File: src/rtl/fetch_pc_unit_pkg.sv
// Shared definitions for the instruction-fetch stage: FSM states, default
// constants and the word-alignment helper.
package fetch_pc_unit_pkg;

    typedef enum logic [1:0] {
        S_REQ  = 2'd0,
        S_WAIT = 2'd1,
        S_FULL = 2'd2
    } fetch_state_t;

    localparam logic [31:0] RESET_VECTOR_DEFAULT = 32'h0000_0000;
    localparam logic [31:0] NOP_INSTR_DEFAULT    = 32'h0000_0013;
    localparam logic [31:0] PC_STEP              = 32'd4;

    function automatic logic [31:0] word_align(input logic [31:0] addr);
        return {addr[31:2], 2'b00};
    endfunction

endpackage

File: src/rtl/fetch_pc_unit_adder.sv
// Sequential-PC adder shared with the rest of the core; wraps modulo 2^W.
module fetch_pc_unit_adder #(
    parameter int W = 32
) (
    input  logic [W-1:0] in1,
    input  logic [W-1:0] in2,
    output logic [W-1:0] sum
);

    assign sum = in1 + in2;

endmodule

File: src/rtl/fetch_pc_unit.sv
// Instruction-fetch stage: PC register, single-outstanding imem request FSM,
// registered output stage to decode plus a one-entry skid buffer.
module fetch_pc_unit
    import fetch_pc_unit_pkg::*;
#(
    parameter logic [31:0] RESET_VECTOR = RESET_VECTOR_DEFAULT,
    parameter logic [31:0] NOP_INSTR    = NOP_INSTR_DEFAULT
) (
    input  logic        clk,
    input  logic        reset_n,
    input  logic        redirect_valid,
    input  logic [31:0] redirect_target,
    output logic        imem_req_valid,
    output logic [31:0] imem_req_addr,
    input  logic        imem_req_ready,
    input  logic        imem_rsp_valid,
    input  logic [31:0] imem_rsp_data,
    output logic        if_valid,
    output logic [31:0] if_pc,
    output logic [31:0] if_instr,
    input  logic        if_ready
);

    fetch_state_t state_reg, state_next;
    logic [31:0]  pc_reg, pc_next;
    logic [31:0]  pc_plus4;
    logic         kill_reg, kill_next;
    logic         req_valid_reg, req_valid_next;
    logic         if_valid_reg, if_valid_next;
    logic [31:0]  if_pc_reg, if_pc_next;
    logic [31:0]  if_instr_reg, if_instr_next;
    logic         skid_valid_reg, skid_valid_next;
    logic [31:0]  skid_pc_reg, skid_pc_next;
    logic [31:0]  skid_instr_reg, skid_instr_next;
    logic         req_fire;
    logic         consumed;

    fetch_pc_unit_adder #(.W(32)) u_pc_adder (
        .in1 (pc_reg),
        .in2 (PC_STEP),
        .sum (pc_plus4)
    );

    assign req_fire = req_valid_reg && imem_req_ready;
    assign consumed = if_valid_reg && if_ready;

    always_comb begin
        state_next      = state_reg;
        pc_next         = pc_reg;
        kill_next       = kill_reg;
        if_valid_next   = if_valid_reg;
        if_pc_next      = if_pc_reg;
        if_instr_next   = if_instr_reg;
        skid_valid_next = skid_valid_reg;
        skid_pc_next    = skid_pc_reg;
        skid_instr_next = skid_instr_reg;

        if (consumed) begin
            if_valid_next = 1'b0;
            if_instr_next = NOP_INSTR;
        end

        case (state_reg)
            S_REQ: begin
                if (req_fire) begin
                    state_next = S_WAIT;
                end
            end
            S_WAIT: begin
                if (imem_rsp_valid) begin
                    state_next = S_REQ;
                    if (kill_reg) begin
                        kill_next = 1'b0;
                    end else begin
                        pc_next = pc_plus4;
                        if (!if_valid_reg || consumed) begin
                            if_valid_next = 1'b1;
                            if_pc_next    = pc_reg;
                            if_instr_next = imem_rsp_data;
                        end else begin
                            skid_valid_next = 1'b1;
                            skid_pc_next    = pc_reg;
                            skid_instr_next = imem_rsp_data;
                            state_next      = S_FULL;
                        end
                    end
                end
            end
            S_FULL: begin
                if (consumed) begin
                    if_valid_next   = 1'b1;
                    if_pc_next      = skid_pc_reg;
                    if_instr_next   = skid_instr_reg;
                    skid_valid_next = 1'b0;
                    state_next      = S_REQ;
                end
            end
            default: state_next = S_REQ;
        endcase

        // Redirect overrides everything decided above.
        if (redirect_valid) begin
            pc_next         = word_align(redirect_target);
            if_valid_next   = 1'b0;
            if_instr_next   = NOP_INSTR;
            skid_valid_next = 1'b0;
            case (state_reg)
                S_REQ: begin
                    if (req_fire) begin
                        kill_next  = 1'b1;
                        state_next = S_WAIT;
                    end else begin
                        state_next = S_REQ;
                    end
                end
                S_WAIT: begin
                    if (imem_rsp_valid) begin
                        kill_next  = 1'b0;
                        state_next = S_REQ;
                    end else begin
                        kill_next  = 1'b1;
                        state_next = S_WAIT;
                    end
                end
                default: state_next = S_REQ;
            endcase
        end

        // An unaccepted request withdrawn by redirect stays low for one cycle.
        req_valid_next = (state_next == S_REQ) &&
                         !(redirect_valid && (state_reg == S_REQ) && !req_fire);
    end

    always_ff @(posedge clk or negedge reset_n) begin
        if (!reset_n) begin
            state_reg      <= S_REQ;
            pc_reg         <= RESET_VECTOR;
            kill_reg       <= 1'b0;
            req_valid_reg  <= 1'b0;
            if_valid_reg   <= 1'b0;
            if_pc_reg      <= 32'h0000_0000;
            if_instr_reg   <= NOP_INSTR;
            skid_valid_reg <= 1'b0;
            skid_pc_reg    <= 32'h0000_0000;
            skid_instr_reg <= NOP_INSTR;
        end else begin
            state_reg      <= state_next;
            pc_reg         <= pc_next;
            kill_reg       <= kill_next;
            req_valid_reg  <= req_valid_next;
            if_valid_reg   <= if_valid_next;
            if_pc_reg      <= if_pc_next;
            if_instr_reg   <= if_instr_next;
            skid_valid_reg <= skid_valid_next;
            skid_pc_reg    <= skid_pc_next;
            skid_instr_reg <= skid_instr_next;
        end
    end

    assign imem_req_valid = req_valid_reg;
    assign imem_req_addr  = pc_reg;
    assign if_valid       = if_valid_reg;
    assign if_pc          = if_pc_reg;
    assign if_instr       = if_instr_reg;

endmodule

File: config.mk
export PLATFORM = asap7
export DESIGN_NAME = fetch_pc_unit
export DESIGN_NICKNAME = d
export VERILOG_FILES = /design/src/rtl/fetch_pc_unit_pkg.sv /design/src/rtl/fetch_pc_unit_adder.sv /design/src/rtl/fetch_pc_unit.sv
export SDC_FILE = /design/constraint.sdc
export NUM_CORES = 1
export LEC_CHECK = 0
export ABC_AREA = 0
export BUFFER_PORTS_ARGS = -buffer_cell BUFx2_ASAP7_75t_R
export CORE_MARGIN = 1.2
export CORE_UTILIZATION = 52
export CORNER = BC
export DETAILED_ROUTE_END_ITERATION = 12
export HOLD_SLACK_MARGIN = 8.0
export PLACE_DENSITY_LB_ADDON = 0.15
export SETUP_SLACK_MARGIN = 2.0
export SYNTH_ARGS = -nofsm -noshare
export SYNTH_HDL_FRONTEND = slang
export SYNTH_SLANG_ARGS = --single-unit
File: constraint.sdc
# times in ps, capacitances in fF
create_clock -name clk -period 220 [get_ports clk]
set_input_delay 44 -clock clk [delete_from_list [all_inputs] [get_ports clk]]
set_output_delay 44 -clock clk [all_outputs]
set_load 2 [all_outputs]
# After elaboration in Yosys (flattened, before gate mapping)
# Index checks and enable logic that the tools add are counted.
[classes] n_addsub=1 eq_ne=7 mux=39 bitwise_logic=2 n_reduce_logical=17
[ops] op="$mux 32" count=14
[ops] op="$pmux 32 s2" count=2
[ops] op="$add 32x3->32 const B" count=1
[ops] op="$mux 1" count=13
[ops] op="$mux 2" count=6
[ops] op="$ne 2x2->1 const B" count=5
[ops] op="$pmux 2 s3" count=1
[ops] op="$reduce_bool 2->1" count=3
[ops] op="$logic_and 1x1->1" count=5
[ops] op="$reduce_and 5->1" count=1
[ops] op="$logic_not 2->1" count=2
[ops] op="$pmux 1 s2" count=2
[ops] op="$pmux 2 s2" count=1
[ops] op="$reduce_and 4->1" count=1
[ops] op="$logic_not 1->1" count=3
[ops] op="$reduce_and 3->1" count=1
[ops] op="$eq 2x1->1 const B" count=1
[ops] op="$eq 2x2->1 const B" count=1
[ops] op="$not 1->1" count=2
[ops] op="$logic_or 1x1->1" count=1
[totals] ff_bits=165 elab_cells=75

# Longest topological paths before layout
# Gate-level depths: netlist of the first run.
[depth] ltp_word=9 depth_mapped=9 ltp_nobuf=5

# By module
# Synthesis of the first run repeated with hierarchy kept, for this count alone.
[hier_totals] cells_unflattened=1060 hier_area_um2=155.991
[by_module_without_submodules] mod="fetch_pc_unit" instances=1 cells_per_inst=787 area_each_um2=123.740
[by_module_without_submodules] mod="fetch_pc_unit_adder" instances=1 cells_per_inst=273 area_each_um2=32.251

# Worst setup path after synthesis of the first run
# No wires, ideal clock.
[synth_timing] kind="reg-to-reg" start="reg pc_reg[4], in the netlist imem_req_addr[4]" end="reg pc_reg[28], in the netlist imem_req_addr[28]" setup_ps=5.3 arrival_time_ps=209.8 path_slack_ps=4.9 stages_incl_launch_ff=7 n_path_buf=1 period_less_slack_ps=215.1 cell_sequence="DFFASRHQNx1 OR5x1 BUFx6f OR4x1 OR4x1 OA211x2 AO21x2"
[synth_via] elab_chain_cells=5
[synth_rtl] item="start, declared" line="fetch_pc_unit.sv:25" source="logic [31:0] pc_reg, pc_next;"
[synth_rtl] item="start signal, assigned" line="fetch_pc_unit.sv:148" source="pc_reg <= pc_next;"
[synth_rtl] item="$add 32x3->32" line="fetch_pc_unit_adder.sv:10" source="assign sum = in1 + in2;"
[synth_rtl] item="$mux 32" line="fetch_pc_unit.sv:72" source="if (kill_reg) begin"
[synth_rtl] item="$mux 32" line="fetch_pc_unit.sv:70" source="if (imem_rsp_valid) begin"
[synth_rtl] item="$mux 32" line="fetch_pc_unit.sv:63" source="case (state_reg)"
[synth_rtl] item="$mux 32" line="fetch_pc_unit.sv:102" source="if (redirect_valid) begin"
# No other way between the ends. The select of a mux whose other input is x is not followed.
# A chain may end at the register's enable or synchronous reset.

# Worst setup path after layout of the first run
[layout_timing] start="reg if_valid_reg, in the netlist if_valid" end="reg if_pc_reg[22], in the netlist if_pc[22]"
[layout_via] elab_chain_cells=4 elab_cells_between_ends=6
[layout_rtl] item="start, declared" line="fetch_pc_unit.sv:29" source="logic if_valid_reg, if_valid_next;"
[layout_rtl] item="start signal, assigned" line="fetch_pc_unit.sv:151" source="if_valid_reg <= if_valid_next;"
[layout_rtl] item="$logic_not 1->1 or $logic_and 1x1->1 (tied branches)" line="fetch_pc_unit.sv:76, fetch_pc_unit.sv:45"
[layout_rtl] item="$logic_or 1x1->1" line="fetch_pc_unit.sv:76" source="if (!if_valid_reg || consumed) begin"
[layout_rtl] item="$ne 2x2->1 (no line)"
[layout_rtl] item="$reduce_and 5->1 (no line) *"
[layout_rtl] item="end signal, assigned" line="fetch_pc_unit.sv:152" source="if_pc_reg <= if_pc_next;"
[layout_rtl] item="end, declared" line="fetch_pc_unit.sv:30" source="logic [31:0] if_pc_reg, if_pc_next;"
# Mark *: on every way between the ends. The rest lies on a longest branch, timed or not.

==> results of run 1 <==
## how the worst min path moves through the flow
stage,end,slack (ps)
final,imem_req_valid,11
after global routing,imem_req_valid,9
after CTS,skid_instr_reg[6],8
after detailed placement,if_pc[26],48
after global placement,skid_instr_reg[0],48
after floorplan,if_instr[0],18
## layout make-up
| cell class | count | area, µm² | area share |
|---|---|---|---|
| inverters | 117 | 5.13 | 0.0322 |
| flip-flops and latches | 159 | 60.3 | 0.379 |
| repair buffers | 324 | 25.3 | 0.159 |
| well taps | 112 | 3.27 | 0.0205 |
| tie cells | 163 | 7.13 | 0.0448 |
| clock buffers | 20 | 3.85 | 0.0242 |
| multi-input cells | 527 | 52.4 | 0.329 |
| clock inverters | 12 | 1.82 | 0.0114 |
## tightest hold or removal path: stages
cell and delay [ps]:
BUFx2 14, NOR2x1 9, AO21x1 12, AOI21x1 7
## where the power goes
group / internal [W] / switching (W)
registers: 0.00144 / 0.000197
logic: 0.000750 / 0.000734
clock network: 0.000526 / 0.000479
## logic make-up after synthesis
logic type             after synthesis
XOR/XNOR                            13
buffers and inverters              182
AO/OA/AOI/OAI                      289
flip-flops                         159
other                                2
AND/OR/NAND/NOR                    225
## cell usage after synthesis
cell type / count
NOR3x1: 2
AO32x1: 18
AO31x2: 1
OR3x2: 1
BUFx6f: 1
AND3x1: 6
OR5x1: 6
AO21x1: 120
TIELOx1: 1
AOI21x1: 31
INVx1: 116
AND2x2: 32
BUFx2: 61
AND4x1: 1
NAND2x1: 70
DFFASRHQNx1: 159
OR3x1: 36
OA211x2: 37
AO221x1: 4
XNOR2x2: 13
OA22x2: 2
AO21x2: 1
NOR2x1: 38
OR4x1: 23
TIEHIx1: 1
AO22x1: 1
NAND3x1: 2
INVx2: 1
BUFx3: 3
AOI211x1: 3
OR2x2: 8
OAI21x1: 8
OA21x2: 63
## layer usage
layer | share of wire | wire, µm
M4 | 0.096 | 274
M5 | 0.032 | 90
M6 | 0 | 0
M7 | 0 | 0
M2 | 0.36 | 1040
M3 | 0.51 | 1450
## metrics by stage
stage	instances	power (W)	util
finish	1434	0.00412	0.689
global route	1434	0.00425	0.689
CTS	1428	0.00412	0.687
detailed placement	1290	0.00309	0.629
global placement	1290	0.00308	0.629
floorplan	1031	0.00271	-
## cells in the final DEF, fill, tap and decap left out, types with 36 or more instances in the layout
cell type,Yosys,final
AO21x1,120,120
BUFx3,3,39
NAND2x1,70,70
OA21x2,63,63
OR3x1,36,36
OA211x2,37,37
INVx1,116,116
TIEHIx1,1,159
DFFASRHQNx1,159,159
NOR2x1,38,37
BUFx2,61,271
## timing repair
action,4_1_cts,5_1_grt
gates cloned,0,0
hold buffers,104,6
pin swaps,0,1
endpoints found under the hold margin,86,5
resized for setup,1,2
setup endpoints to repair,4,2
setup buffers,2,0
==> flow_summary.ini, run 1 <==
[final_layout]
final_cell_area_um2 = 159
fin_nets = 1379
drive_gt1_frac = 0.391
areaGrowthSynthToFinish_pct = 29.7
fillers = 1284
antenna_cells = 0

[setup_path]
endpoint = if_pc[22]
crit_fanout = 30
path_delay_family = compound AO/OA/AOI/OAI gates
crit_path_start = if_valid
cpPeakStageDelay_ps = 44
reg2reg_from = if_valid
rrSetupSlack_ps = 4
cp.required_ps = 279
worstSetupEndpointType = flop
cp_common_cell = AO21x1
crit_chain = BUFx3, OR2x2, AND4x1, AO21x1, BUFx6f, OA211x2, AO21x1
rr_endpoint = if_pc[22]
crit_arrival_ps = 275
cp_num_cells = 7
r2r.worst_path.cells = 7
path_class = reg2reg
crit_slowest_cell = DFFASRHQNx1
path_buf_inv = 2
startpoint_type = flop

[flow_run]
maxCapViolCount = 0

[sta]
worstMarginPinSlew_ps = 99.0
slew_headroom = 0.691
rsz0062_at_grt = true
finalClockSkew_ps = 4.98
achievable-frequency_mhz = 4630
setup_viol = 0
tns_ps = 0
finalHoldViolations = 0
fin_crit_ps = 216
setup_slack_ps = 4.06
finalCritPeriodShare = 0.982
maxSlewViolCount = 0
timing.hold.ws_ps = 10.7

[die]
die_y_um = 17.8
die_area_um2 = 315
initial_core_util = 0.531
ios = 168
die_w_um = 17.8
core-area_um2 = 231
rows = 56

[synth]
syn-mean-instance-area_um2 = 0.141
synthSimpleGateAreaFrac = 0.167
synth_cells = 870
synth_compound_area_frac = 0.243
yosysWarnings = 1
synth_top_area_share = 0.491
ys_seq_area_frac = 0.491
ys_ff_latch = 159
synth_comb_area_leader = compound AO/OA/AOI/OAI gates
synth_xor_area_frac = 0.0170
synthAdderAreaFrac = 0
synth_cell_type_count = 33
yosysTopAreaCell = DFFASRHQNx1
syn_area_um2 = 123
ys_top_cells_by_area = DFFASRHQNx1 49%, AO21x1 8.6%, OA21x2 5.2%

[placed_design]
pre_cts_slack_ps = 3.20
io_buffers = 161
place_area_um2 = 145
dp_hpwl_um = 1960
place_congestion = 0.555

[clock_tree]
clk_pin_slew_worst_paths_ps = 13
clkLatencyLatePin_ps = 64
clockRootBuffer = BUFx4
cts_num_sinks = 159
cts.path.max_buffers = 2
htree_num_levels = 4
cts_buffers = 17
cts_tree = done

[global_route]
grt.busiest_layer = M2
first_global_vias = 9053
grt_usage = 0.110
grt_max_degree = 60
grt_use_m2 = 0.249
grt_pass1_wl_um = 4580
overflow = 0
grt_use_m3 = 0.228
use_m4 = 0.0324

[detailed_routing]
finalWirelength_um = 2850
antenna_left = 0
viasPerCell = 6.78
wl_per_cell_um = 1.98
dr.pass1.iters = 4
route.detailed.drc = 0
route.vias.total = 9724
drtIter0Drc = 236

[power]
ir_drop_v = 0.00811
p_leak_nw = 82.9
power_density_nw_per_um2 = 25900

[hold_path]
hold_class = in2reg
whs_path_depth = 4
hp-start = imem_rsp_valid

[outcome]
status = completed
Power figures use the tool's default switching activity.
==> run 2: changes to the inputs <==
--- a/config.mk
+++ b/config.mk
@@ -12,7 +12,7 @@
 export CORNER = BC
 export DETAILED_ROUTE_END_ITERATION = 12
 export HOLD_SLACK_MARGIN = 8.0
-export PLACE_DENSITY_LB_ADDON = 0.15
+export PLACE_DENSITY_LB_ADDON = 0.2
 export SETUP_SLACK_MARGIN = 2.0
 export SYNTH_ARGS = -nofsm -noshare
 export SYNTH_HDL_FRONTEND = slang
==> run 2 against run 1 <==
Count of clock-buffer cells in the layout decreased by 1. Setup slack better by 1.5 ps. Largest cell class unchanged. Critical path depth shrank 1. Largest power group unchanged. Die area unchanged. Final area up 0.66%. Clock power hardly changed. Utilization increased by 0.45 points. Critical endpoint is now imem_req_addr[23]. Global-route usage about the same.
==> flow_summary.ini, run 2 (synthesized netlist as in run 1, its figures left out) <==
[outcome]
status = completed

[final_layout]
seqCellArea_um2 = 60.3
final_common_cell = BUFx2
fin_util = 0.693
fillers = 1249
multiInputGateArea_um2 = 52.4
drive_gt1_frac = 0.393
areaGrowthSynthToFinish_pct = 30.6
fin_nets = 1383
antenna_cells = 0
most-common-layout-cells = 268 x BUFx2, 159 x DFFASRHQNx1, 159 x TIEHIx1

[clock_tree]
cts_tree = done
clkLatencyLatePin_ps = 63
clk_pin_slew_worst_paths_ps = 14
cts.path.max_buffers = 2
clockRootBuffer = BUFx4
cts_buffers = 17
htree_num_levels = 4
cts_num_sinks = 159

[die]
core-area_um2 = 231
die_y_um = 17.8
ios = 168
die_area_um2 = 315
rows = 56
initial_core_util = 0.531
die_w_um = 17.8

[global_route]
grt_max_degree = 41
overflow = 0
grt_pass1_wl_um = 4590
first_global_vias = 9181
grt_usage = 0.110

[sta]
finalHoldViolations = 0
finalCritPeriodShare = 0.975
rsz0062_at_grt = false
maxSlewViolCount = 0
fin_crit_ps = 214
finalClockSkew_ps = 4.15
setup_viol = 0
tns_ps = 0
slew_headroom = 0.664
achievable-frequency_mhz = 4660
worstMarginPinSlew_ps = 107

[setup_path]
rr_endpoint = imem_req_addr[23]
crit_arrival_ps = 263
reg2reg_from = imem_req_addr[6]
crit_fanout = 11
startpoint_type = flop
worstSetupEndpointType = flop
cp.required_ps = 268
r2r.worst_path.cells = 6
path_class = reg2reg
rrSetupSlack_ps = 6

[power]
p_sw_w = 0.00144
swShare = 0.346
p_leak_nw = 83.7
p_comb_frac = 0.361
seqPwrFrac = 0.395
ir_drop_v = 0.00821
p_int_w = 0.00271
power_density_nw_per_um2 = 25900
clkPwrFrac = 0.244

[flow_run]
maxCapViolCount = 0

[detailed_routing]
route.vias.total = 9893
antenna_left = 0
dr.max_layer_used = M5
drtIter0Drc = 197
wl_m4_um = 281
viasPerCell = 6.88
route.detailed.drc = 0
finalWirelength_um = 2900
dr_wl_m3_um = 1500
m2_length_um = 1030
dr.pass1.iters = 3
wl_per_cell_um = 2.02

[hold_path]
hold_end = skid_instr_reg[0]
hp-start = imem_rsp_data[0]
hold_class = in2reg
whs_path_depth = 3

[placed_design]
place_congestion = 0.569
io_buffers = 161
dp_hpwl_um = 2000
run 2: per-layer routing:
metal	vias to the layer above	GRT usage
M2	5457	0.245
M7	-	0
M4	113	0.0275
M1	3650	-
M5	0	0.0290
M3	673	0.235
M6	0	0
run 2: how the worst max path moves through the flow:
stage / end / start / depth (start not counted)
floorplan: imem_req_addr[28] / imem_req_addr[4] / 6
global placement: imem_req_addr[28] / imem_req_addr[5] / 6
detailed placement: imem_req_addr[28] / imem_req_addr[5] / 6
CTS: imem_req_addr[28] / imem_req_addr[6] / 6
global route: if_valid / if_valid / 3
finish: imem_req_addr[23] / imem_req_addr[6] / 6
run 2: power groups by stage:
| stage | clock network, W | logic, W | registers (W) |
|---|---|---|---|
| 2_1_floorplan | 0 | 0.00107 | 0.00164 |
| 3_3_place_gp | 0 | 0.00143 | 0.00166 |
| 3_5_place_dp | 0 | 0.00144 | 0.00166 |
| 4_1_cts | 0.00102 | 0.00150 | 0.00164 |
| 5_1_grt | 0.00106 | 0.00157 | 0.00165 |
| 6_report | 0.00101 | 0.00149 | 0.00164 |
run 2: cell type report:
class                           instances  share of cell area
Clock buffer                           19              0.0229
Clock inverter                         13              0.0167
Inverter                              117              0.0320
Multi-Input combinational cell        527               0.327
Sequential cell                       159               0.376
Tap cell                              112              0.0204
Tie cell                              163              0.0445
Timing Repair Buffer                  328               0.160
run 2: through the flow:
stage	setup slack (ps)	hold WS, ps	instance area [µm²]	instances	total power (W)
2_1_floorplan	4.91	18.2	130	1031	0.00271
3_3_place_gp	4.40	47.6	146	1297	0.00309
3_5_place_dp	3.49	47.6	146	1297	0.00311
4_1_cts	3.70	8.79	160	1438	0.00415
5_1_grt	1.70	8.19	160	1438	0.00427
6_report	5.53	11.0	160	1438	0.00414
run 2: what timing repair did:
item / CTS / global route
endpoints found under the hold margin: 106 / 0
setup endpoints to repair: 3 / 2
setup buffers: 2 / 0
gates resized for setup: 0 / 1
hold buffers: 107 / 0
pin swaps: 0 / 1
run 2: critical path, cell delays in order (launching register included):
cell         delay, ps
DFFASRHQNx1         45
OR5x1               37
BUFx6f              18
OR3x1               28
OR4x1               34
XNOR2x2             23
AO21x1              13
==> run 3: changes to the inputs <==
--- a/config.mk
+++ b/config.mk
@@ -12,7 +12,7 @@
 export CORNER = BC
 export DETAILED_ROUTE_END_ITERATION = 12
 export HOLD_SLACK_MARGIN = 8.0
-export PLACE_DENSITY_LB_ADDON = 0.2
+export PLACE_DENSITY = 0.9
 export SETUP_SLACK_MARGIN = 2.0
 export SYNTH_ARGS = -nofsm -noshare
 export SYNTH_HDL_FRONTEND = slang
==> run 3 against run 2 <==
Utilization is 0.37 points lower. Worst hold slack hardly changed. Combinational power hardly changed. Global-route usage is 0.69 points higher. Setup slack worse by 0.70 ps. Critical endpoint is now imem_req_addr[31]. Largest cell class unchanged. Highest routed layer unchanged.
==> flow_summary.ini, run 3 (synthesized netlist as in run 1, its figures left out) <==
[sta]
timing.hold.ws_ps = 11.0
tns_ps = 0
slew_headroom = 0.611
worstMarginPinSlew_ps = 124
finalCritPeriodShare = 0.978
achievable-frequency_mhz = 4650
finalHoldViolations = 0
fin_crit_ps = 215
maxSlewViolCount = 0
rsz0062_at_grt = false
finalClockSkew_ps = 4.27
setup_viol = 0
setup_slack_ps = 4.84

[outcome]
status = completed

[final_layout]
seqCellArea_um2 = 60.3
fin_util = 0.690
areaGrowthSynthToFinish_pct = 29.9
multiInputGateArea_um2 = 52.4
fin_nets = 1382
antenna_cells = 0
fillers = 1084
most-common-layout-cells = 268 x BUFx2, 159 x DFFASRHQNx1, 159 x TIEHIx1
final_common_cell = BUFx2
drive_gt1_frac = 0.393

[setup_path]
cpPeakStageDelay_ps = 51
crit_chain = OR4x1, OR3x1, OR5x1, XNOR2x2, AO21x1
worstSetupEndpointType = flop
crit_fanout = 6
reg2reg_from = imem_req_addr[12]
path_class = reg2reg
startpoint_type = flop
crit_path_start = imem_req_addr[12]
crit_arrival_ps = 263
rrSetupSlack_ps = 5
crit_slowest_cell = DFFASRHQNx1
cp.required_ps = 268

[detailed_routing]
wl_per_cell_um = 2.13
finalWirelength_um = 3060
antenna_left = 0
dr.pass1.iters = 4
viasPerCell = 7.07
dr_wl_m3_um = 1580
wl_m4_um = 438
m2_length_um = 939
route.detailed.drc = 0
drtIter0Drc = 283
route.vias.total = 10200

[flow_run]
maxCapViolCount = 0

[placed_design]
io_buffers = 161
dp_hpwl_um = 2100
pre_cts_slack_ps = 4.07
place_congestion = 0.587

[power]
ir_drop_v = 0.00892
p_leak_nw = 83.5
power_density_nw_per_um2 = 26200
power_w = 0.00417

[clock_tree]
cts_num_sinks = 159
cts.path.max_buffers = 2
clk_pin_slew_worst_paths_ps = 13
htree_num_levels = 4
cts_tree = done
clkLatencyLatePin_ps = 63
clockRootBuffer = BUFx4
cts_buffers = 17

[global_route]
grt_usage = 0.117
grt_use_m2 = 0.251
grt_max_degree = 42
grt_use_m3 = 0.255
use_m4 = 0.0369
overflow = 0
grt.busiest_layer = M3
first_global_vias = 9541
grt_pass1_wl_um = 4850

[die]
ios = 168
initial_core_util = 0.531
rows = 56
die_y_um = 17.8
die_area_um2 = 315
die_w_um = 17.8
core-area_um2 = 231

[hold_path]
hp-start = redirect_target[24]
hold_class = in2reg
[run 3: changes by cell type in the layout (fill, tap and decap cells not counted), sizes merged]
cell / previous run / this run
CKINVDC: 6 / 2
INV: 124 / 127
[run 3: final timing paths]
| path | to | depth (start not counted) |
|---|---|---|
| max | imem_req_addr[31] | 5 |
| min | imem_req_addr[24] | 3 |
| max in group asynchronous | if_instr[18] | 4 |
| max reg2reg | imem_req_addr[31] | 5 |
| min reg2reg | if_pc[25] | 2 |
| min in group asynchronous | imem_req_addr[15] | 3 |
[run 3: worst max-delay path, delay by kind of cell (launching register included)]
family                    cells  cell delay (ps)
xor gates and xnor gates      1               22
AOI/OAI and AO/OA             1               13
and+or+nand+nor               3              113
DFF                           1               51
[run 3: final cells by class]
cell class	instances	share of cell area
sequential	159	0.378
multi-input combinational	527	0.329
timing repair buffer	327	0.160
tie	163	0.0447
inverter	117	0.0323
clock buffer	20	0.0252
tap	112	0.0205
clock inverter	12	0.00988
[run 3: what timing repair did]
| action | CTS | global route |
|---|---|---|
| cloned | 0 | 0 |
| endpoints found under the setup margin | 2 | 3 |
| hold buffers | 104 | 4 |
| setup buffers | 2 | 2 |
| hold endpoints to repair | 104 | 4 |
| gates resized for setup | 1 | 1 |
| pin swaps | 0 | 2 |
[run 3: report_power, final]
part	switching (W)	internal, W	leakage, nW
Clock	0.000473	0.000549	4.72
Sequential	0.000205	0.00144	18.8
Combinational	0.000750	0.000754	59.9
[run 3: through the flow]
stage,std cells,cell area [µm²]
after floorplan,1031,130
after global placement,1293,146
after detailed placement,1293,146
after CTS,1431,159
after global routing,1437,159
final,1437,159
[run 3: metal layers]
metal,share of wire,vias to the layer above
M1,-,3648
M2,0.31,5453
M3,0.52,937
M4,0.14,123
M5,0.033,0
M6,0,0
M7,0,-
